===== src/rtl/host_rx_frame_assembler.sv =====
// Host RX frame assembler: collects a length-prefixed byte frame into a 1024-bit packet word and hands it downstream.
// Optional inter-byte timeout in COLLECT is enabled with the HOST_RX_TIMEOUT_EN macro.
module host_rx_frame_assembler #(
    parameter int MAX_BYTES      = 128,
    parameter int TIMEOUT_CYCLES = 1000
) (
    input  logic          clk,
    input  logic          reset,
    input  logic [7:0]    rx_byte,
    input  logic          rx_valid,
    output logic          rx_ready,
    output logic [1023:0] input_data,
    output logic          send_packet,
    input  logic          dp_done,
    input  logic          dp_error,
    output logic          result_valid,
    output logic          result_error,
    output logic          frame_error,
    output logic [1:0]    err_code
);

    typedef enum logic [1:0] {
        S_IDLE,
        S_COLLECT,
        S_ISSUE,
        S_WAIT_DONE
    } state_t;

    localparam logic [7:0] MAX_LEN = 8'(MAX_BYTES);

    state_t          state_q, state_d;
    logic [7:0]      len_q, len_d;
    logic [7:0]      count_q, count_d;
    logic [1023:0]   data_q, data_d;
    logic            result_valid_q, result_valid_d;
    logic            result_error_q, result_error_d;
    logic            frame_error_q, frame_error_d;
    logic [1:0]      err_code_q, err_code_d;
    logic            accept;
    logic            timeout;

    // Ready is forced low while reset is held so no byte is consumed by a frame about to be dropped.
    assign rx_ready = !reset && (state_q == S_IDLE || state_q == S_COLLECT);
    assign accept   = rx_valid && rx_ready;

`ifdef HOST_RX_TIMEOUT_EN
    localparam int TW = $clog2(TIMEOUT_CYCLES + 1);

    logic [TW-1:0] idle_q, idle_d;

    always_comb begin
        idle_d  = '0;
        timeout = 1'b0;
        if (state_q == S_COLLECT && !accept) begin
            if (idle_q == TW'(TIMEOUT_CYCLES - 1)) begin
                timeout = 1'b1;
            end else begin
                idle_d = idle_q + 1'b1;
            end
        end
    end

    always_ff @(posedge clk) begin
        if (reset) begin
            idle_q <= '0;
        end else begin
            idle_q <= idle_d;
        end
    end
`else
    logic unused_timeout_cfg;

    assign timeout            = 1'b0;
    assign unused_timeout_cfg = (TIMEOUT_CYCLES != 0);
`endif

    always_comb begin
        state_d        = state_q;
        len_d          = len_q;
        count_d        = count_q;
        data_d         = data_q;
        result_valid_d = 1'b0;
        result_error_d = result_error_q;
        frame_error_d  = 1'b0;
        err_code_d     = err_code_q;

        case (state_q)
            S_IDLE: begin
                if (accept) begin
                    if (rx_byte == 8'd0 || rx_byte > MAX_LEN) begin
                        frame_error_d = 1'b1;
                        err_code_d    = 2'b01;
                    end else begin
                        data_d  = '0;
                        len_d   = rx_byte;
                        count_d = 8'd0;
                        state_d = S_COLLECT;
                    end
                end
            end
            S_COLLECT: begin
                // A byte arriving in the same cycle as the timeout wins.
                if (accept) begin
                    data_d[{count_q[6:0], 3'b000} +: 8] = rx_byte;
                    count_d = count_q + 8'd1;
                    if (count_q + 8'd1 == len_q) begin
                        state_d = S_ISSUE;
                    end
                end else if (timeout) begin
                    frame_error_d = 1'b1;
                    err_code_d    = 2'b10;
                    data_d        = '0;
                    state_d       = S_IDLE;
                end
            end
            S_ISSUE: begin
                state_d = S_WAIT_DONE;
            end
            S_WAIT_DONE: begin
                if (dp_done) begin
                    result_valid_d = 1'b1;
                    result_error_d = dp_error;
                    state_d        = S_IDLE;
                end
            end
            default: begin
                state_d = S_IDLE;
            end
        endcase
    end

    always_ff @(posedge clk) begin
        if (reset) begin
            state_q        <= S_IDLE;
            len_q          <= 8'd0;
            count_q        <= 8'd0;
            data_q         <= '0;
            result_valid_q <= 1'b0;
            result_error_q <= 1'b0;
            frame_error_q  <= 1'b0;
            err_code_q     <= 2'b00;
        end else begin
            state_q        <= state_d;
            len_q          <= len_d;
            count_q        <= count_d;
            data_q         <= data_d;
            result_valid_q <= result_valid_d;
            result_error_q <= result_error_d;
            frame_error_q  <= frame_error_d;
            err_code_q     <= err_code_d;
        end
    end

    assign input_data   = data_q;
    assign send_packet  = (state_q == S_ISSUE);
    assign result_valid = result_valid_q;
    assign result_error = result_error_q;
    assign frame_error  = frame_error_q;
    assign err_code     = err_code_q;

endmodule


===== config.mk =====
export PLATFORM = ihp-sg13g2
export DESIGN_NAME = host_rx_frame_assembler
export DESIGN_NICKNAME = d
export VERILOG_FILES = /design/src/rtl/host_rx_frame_assembler.sv
export SDC_FILE = /design/constraint.sdc
export NUM_CORES = 2
export LEC_CHECK = 0
export BUFFER_PORTS_ARGS = -buffer_cell sg13g2_buf_2
export CAP_MARGIN = 20
export CORE_AREA = 18 18 506 509
export CTS_BUF_LIST = sg13g2_buf_8
export CTS_CLUSTER_SIZE = 4
export DETAILED_ROUTE_END_ITERATION = 7
export DIE_AREA = 0 0 524 527
export PLACE_DENSITY = 0.63
export SLEW_MARGIN = 10
export SYNTH_ARGS = -nofsm -noshare
export SYNTH_HDL_FRONTEND = slang
export SYNTH_SLANG_ARGS = --single-unit
export TNS_END_PERCENT = 1

===== constraint.sdc =====
create_clock -name clk -period 2.7 [get_ports clk]
set_clock_uncertainty 0.15 [all_clocks]
set_input_delay 0.135 -clock clk [delete_from_list [all_inputs] [get_ports clk]]
set_output_delay 0.135 -clock clk [all_outputs]
set_load 0.05 [all_outputs]

# [Word-level counts from Yosys, hierarchy flattened]
# Index checks and enable logic that the tools add are counted.
[word_totals] wordCells=58 output_inout_bits=1031 regBits=1046
[op_classes] reduce_logical=15 bitwise_logic=4 n_eq_ne=9 n_mux=17 shifts=2 n_lt_le_gt_ge=1 n_addsub=2
[ops] cell="2-to-1 mux 1024 bit" count=3
[ops] cell="one-hot mux 1024 bit (2 select lines)" count=1
[ops] cell="bitwise mux 1024 bit" count=1
[ops] cell="variable shift 8 x 12 -> 1024 bit (first input constant)" count=1
[ops] cell="indexed part select 8 x 12 -> 1024 bit" count=1
[ops] cell="2-to-1 mux 8 bit" count=3
[ops] cell="one-hot mux 8 bit (2 select lines)" count=1
[ops] cell="negation 10 -> 12 bit" count=1
[ops] cell="2-to-1 mux 2 bit" count=5
[ops] cell="adder 8 x 1 -> 8 bit (second input constant)" count=1
[ops] cell="== test 8 bit" count=1
[ops] cell="> comparator 8 bit (second input constant)" count=1
[ops] cell="zero test 8 bit" count=1
[ops] cell="!= test 2 bit (second input constant)" count=4
[ops] cell="one-hot mux 2 bit (4 select lines)" count=1
[ops] cell="AND reduction 3 bit" count=2
[ops] cell="AND reduction 5 bit" count=1
[ops] cell="== test 2 bit (second input constant)" count=2
[ops] cell="inverter 1 bit" count=4
[ops] cell="AND reduction 4 bit" count=1
[ops] cell="OR reduction 3 bit" count=1
[ops] cell="== test 2 x 1 -> 1 bit (second input constant)" count=1
[ops] cell="logical AND 1 bit" count=2
[ops] cell="zero test 2 bit" count=1
[ops] cell="7 further kinds" count=9

# [Depth between registers and ports, before layout]
[logic_depth] depth_word=6 ltp_mapped=12 ltp_nobuf=5

# [Least setup slack after synthesis]
# No wires, ideal clock.
[synth_timing] path_kind="register to register" startpoint="reg count_q[2]" endpoint="reg data_q[392] (netlist: input_data[392])" setup_ns=0.122 path_buffers=7 arrival_time_ns=1.329 period_less_slack_ns=1.600 t_required_ns=2.428 slack_ns=1.100 stages_incl_launch_ff=13 cell_sequence="dfrbpq_1 > buf_16 > or4_1 > buf_4 > o21ai_1 > buf_4 > a21oi_2 > buf_4 > buf_16 > buf_16 > nor4_2 > buf_8 > o21ai_1"
[synth_via] elab_chain_len=5 word_cells_on_any_way=6 cone_classes="add/sub (1); shift (2); mux (3)"
[synth_lines] item="from (decl)" line="33" text="logic [7:0] count_q, count_d;"
[synth_lines] item="from (signal assigned)" line="145" text="count_q <= count_d;"
[synth_lines] item="negation 10 -> 12 bit *" line="104" text="data_d[{count_q[6:0], 3'b000} +: 8] = rx_byte;"
[synth_lines] item="indexed part select 8 x 12 -> 1024 bit / variable shift 8 x 12 -> 1024 bit (equally long branches)" line="104"
[synth_lines] item="bitwise mux 1024 bit *" line="104"
[synth_lines] item="2-to-1 mux 1024 bit *" line="103" text="if (accept) begin"
[synth_lines] item="one-hot mux 1024 bit (2 select lines) *" line="87" text="case (state_q)"
[synth_lines] item="to (signal assigned)" line="146" text="data_q <= data_d;"
[synth_lines] item="to (decl)" line="34" text="logic [1023:0] data_q, data_d;"
# Every way passes the cells marked *; elsewhere a longest branch is shown, timed or not. The select of a mux whose other input is x is not followed.
# A chain may end at the register's enable or synchronous reset.

# [Worst setup path in the final report]
[layout_timing] startpoint="in rx_byte[1]" endpoint="reg data_q[789] (netlist: input_data[789])"
[layout_via] elab_chain_len=4 word_cells_on_any_way=9 cone_classes="order compare (1); eq/ne (1); shift (1); mux (3); reduce/logical (3)"
[layout_lines] item="from (decl)" line="9" text="input logic [7:0] rx_byte,"
[layout_lines] item="> comparator 8 bit (tied with other cells)" line="90" text="if (rx_byte == 8'd0 || rx_byte > MAX_LEN) begin"
[layout_lines] item="logical OR 1 bit / bitwise mux 1024 bit (equally long branches)" line="90, 104"
[layout_lines] item="!= test 2 bit (no line) / 2-to-1 mux 1024 bit (equally long branches)"
[layout_lines] item="AND reduction 4 bit (no line) / one-hot mux 1024 bit (2 select lines) (equally long branches)"
# Several ways; a longest one is shown, not always the timed one. The select of a mux whose other input is x is not followed.

==> reports/results.ini <==
[outcome]
outcome=finished with violations
violations=max-fanout violations

[global_route]
gr-usage-metal2_pct=28.5
grt-busiest-layer=Metal2
grt_usage_pct=13.8
antenna_found_initial=1
metal4_usage_pct=0.804
grt_overflow=0
grt_pass1_wl_um=422000
first_global_vias=47400
grt_max_degree=17
gr-usage-metal3_pct=26.1

[place]
io_buffers=1042
dp_slack_ps=-516
dpl.hpwl_um=248000
place.gp.congestion=0.623
dpl_cell_area_mm2=0.108

[timing]
slew_violations=0
relSlewSlack_pct=73.7
post-route-min-period_ps=2690
worst_pin_slew_ps=661
clock.fmax_mhz=372
drv_fanout=1
rsz0062_at_grt=no
hold_viol_final=0
finalSetupViolCount=0
tns_ps=0
fin_crit_sh_pct=99.5
fin_ws_ps=12.2

[clocking]
cts_num_sinks=1046
clk_latency_ps=510
cts.path.max_buffers=4
cts_root_buffer=buf_8
path_clk_slew_ps=20
cts-htree-levels=6
tritoncts=done
cts_made_buffers=343

[setup_path]
r2r_slack_ps=140
startpoint_type=input pin
path_cells=dlygate4sd3_1 -> buf_2 -> or4_1 -> dlygate4sd3_1 -> or3_1 -> a21oi_2 -> buf_4 -> buf_1 -> nor4_2 -> buf_1 -> o21ai_1
path_class=input pin to flop
crit_path_max_fanout=8
cp.required_ps=2900
end_kind=flop
max_stage_delay_ps=460
critPathArrivalTime_ps=2890
cp_slowest_cell=dlygate4sd3_1
critical_path_buf_inv_count=6
cpLargestDelayFamily=buffers and inverters

[power_and_ir_drop]
p_sw_share_pct=16.7
p_sw_w=0.00623
finalPower_w=0.0373
clockPowerShare_pct=40.6
p_seq_share_pct=56.4
p_leak_nw=8140
ir_worst_vdd_mv=10.9
pwr_density_cell_mw_per_mm2=318
power.share.combinational_pct=3.0
p_int_w=0.0310

[detailed_routing]
wl_metal2_um=133000
ant_nets=0
first_pass_iters=5
vias_per_cell=5.95
drt-wirelength-per-cell_um=38.5
wl_metal4_um=14900
wl_metal3_um=160000
totalWireLength_um=309000
drc_errors=0
first_iter_violations=3395
via_count=47700

[job]
max_cap_viol_count=0

[synth]
synth_area_mm2=0.0947
ys_ff_latch=1046
yosys.area_share.simple_pct=22.8
synthDistinctLibCells=38
yosys_most_used_dff=dfrbpq_1
synth_mux_area_share_pct=1.07
synth_compound_area_share_pct=10.9
synth_comb_area_leader=simple AND/OR/NAND/NOR gates
synthCells=5495
synth_xor_area_share_pct=0.138
ys_seq_area_share_pct=54.1
syn_avg_cell_area_um2=17.2
ys_warn_count=1

[finish]
layout-drive-gt1-share_pct=20.6
design_area_mm2=0.117
syn_to_final_growth_pct=23.6
fin_nets=8015
fillCellCount=14000

[floorplan]
io_pins=1044
nWellTaps=0
start_util_pct=39.8
row_count=129
core_mm2=0.238
die-area_mm2=0.276
die_w_um=524
dieHeight_um=527

[hold_path]
hp-class=flop to flop

stage by stage:
| stage | std cells | hold slack [ps] | utilization (%) |
|---|---|---|---|
| global route | 8020 | 6.37 | 49.2 |
| detailed placement | 7637 | 125 | 45.5 |
| finish | 8023 | 138 | 49.2 |
| global placement | 7637 | 125 | 45.5 |
| floorplan | 6540 | 110 | - |
| CTS | 8015 | 14.4 | 49.2 |
registers in the layout, indices dropped and copies added (netlist names):
signal and flops:
err_code 1, frame_error 1, state_q 2, result_valid 1, len_q 8, result_error 1
count_q 8, input_data 1024
layer usage:
layer   share of wire [%]  up-vias
Metal1                  -    23400
Metal2                 43    22600
Metal3                 52     1686
Metal4                4.8       39
Metal5               0.22        -
synth_stat cells, drive strengths merged (2+ instances only):
master | n | area share (%)
nand2b | 25 | 0.24
a21oi | 68 | 0.67
buf | 781 | 11
or2 | 6 | 0.057
a21o | 2 | 0.027
nand3 | 353 | 3.4
nor3 | 50 | 0.62
and3 | 13 | 0.17
nand4 | 267 | 3.1
a22oi | 4 | 0.046
a221oi | 22 | 0.34
and2 | 18 | 0.17
inv | 9 | 0.057
nor4 | 104 | 2.2
nor2b | 60 | 0.57
dfrbpq | 1046 | 54
or3 | 4 | 0.054
or4 | 13 | 0.20
o21ai | 1030 | 9.9
nand2 | 1395 | 11
mux2 | 56 | 1.1
nor2 | 155 | 1.2
nand3b | 2 | 0.027
xnor2 | 8 | 0.12
cells by family after synthesis:
kind of cell / after synthesis
other: 2
DFF: 1046
buffers and inverters: 790
AOI/OAI and AO/OA: 1126
muxes: 56
and+or+nand+nor: 2466
xor gates and xnor gates: 9
power groups by stage:
stage | clock network (W) | logic, W | registers (W)
final | 0.0151 | 0.00112 | 0.0210
after global placement | 0 | 0.00105 | 0.0212
after global routing | 0.0158 | 0.00123 | 0.0210
after CTS | 0.0150 | 0.00108 | 0.0210
after floorplan | 0 | 0.000926 | 0.0212
after detailed placement | 0 | 0.00106 | 0.0212
placed cells by master (no fill, tap or decap), types with 6 or more instances in the layout:
cell | Yosys | final
a21oi_1 | 65 | 65
tiehi | 1 | 1046
nand2_2 | 6 | 6
dfrbpq_1 | 1046 | 1046
nor3_2 | 18 | 18
buf_8 | 145 | 383
o21ai_1 | 1030 | 1030
nor4_2 | 91 | 94
buf_1 | 153 | 715
nor4_1 | 13 | 10
nand4_1 | 267 | 267
or4_1 | 13 | 13
xnor2_1 | 8 | 8
inv_1 | 6 | 8
nand2b_1 | 25 | 25
dlygate4sd3_1 | 0 | 18
nor2_2 | 6 | 6
and3_1 | 13 | 13
nor2_1 | 149 | 149
nand3_1 | 353 | 353
or2_1 | 6 | 6
buf_2 | 307 | 1118
and2_1 | 18 | 18
nor3_1 | 32 | 32
mux2_1 | 56 | 56
nor2b_1 | 60 | 60
buf_4 | 162 | 25
a221oi_1 | 22 | 22
nand2_1 | 1389 | 1389
worst register-to-register path: stages, from the launching register on:
cell      delay (ps)
dfrbpq_1         280
buf_1            190
nand2b_1         290
nor3_1           540
a21oi_1          310
nor4_2           490
o21ai_1          150
path summary, 6_finish.rpt:
path,from,end,cells past startpoint
worst max-delay path,rx_byte[1],input_data[789],11
worst min-delay path,err_code[0],err_code[0],2
worst max register to register,count_q[5],input_data[272],6
worst min register to register,err_code[0],err_code[0],2
final cells by class:
type,instances,area (um2),share of cell area (%)
sequential,1046,51200,43.8
clock buffer,361,8510,7.28
timing repair buffer,1898,16500,14.1
clock inverter,2,10.9,0.00930
antenna,3,16.3,0.0140
multi-input combinational,3657,33100,28.3
tie,1047,7600,6.49
inverter,9,54.4,0.0465
what timing repair did:
item | in CTS | in global routing
pin swaps | 0 | 1
hold endpoints to repair | 67 | 4
setup endpoints to repair | 56 | 17
resized for setup | 3 | 0
setup buffers | 0 | 2
hold buffers | 15 | 3
(Power assumes the default switching activity.)
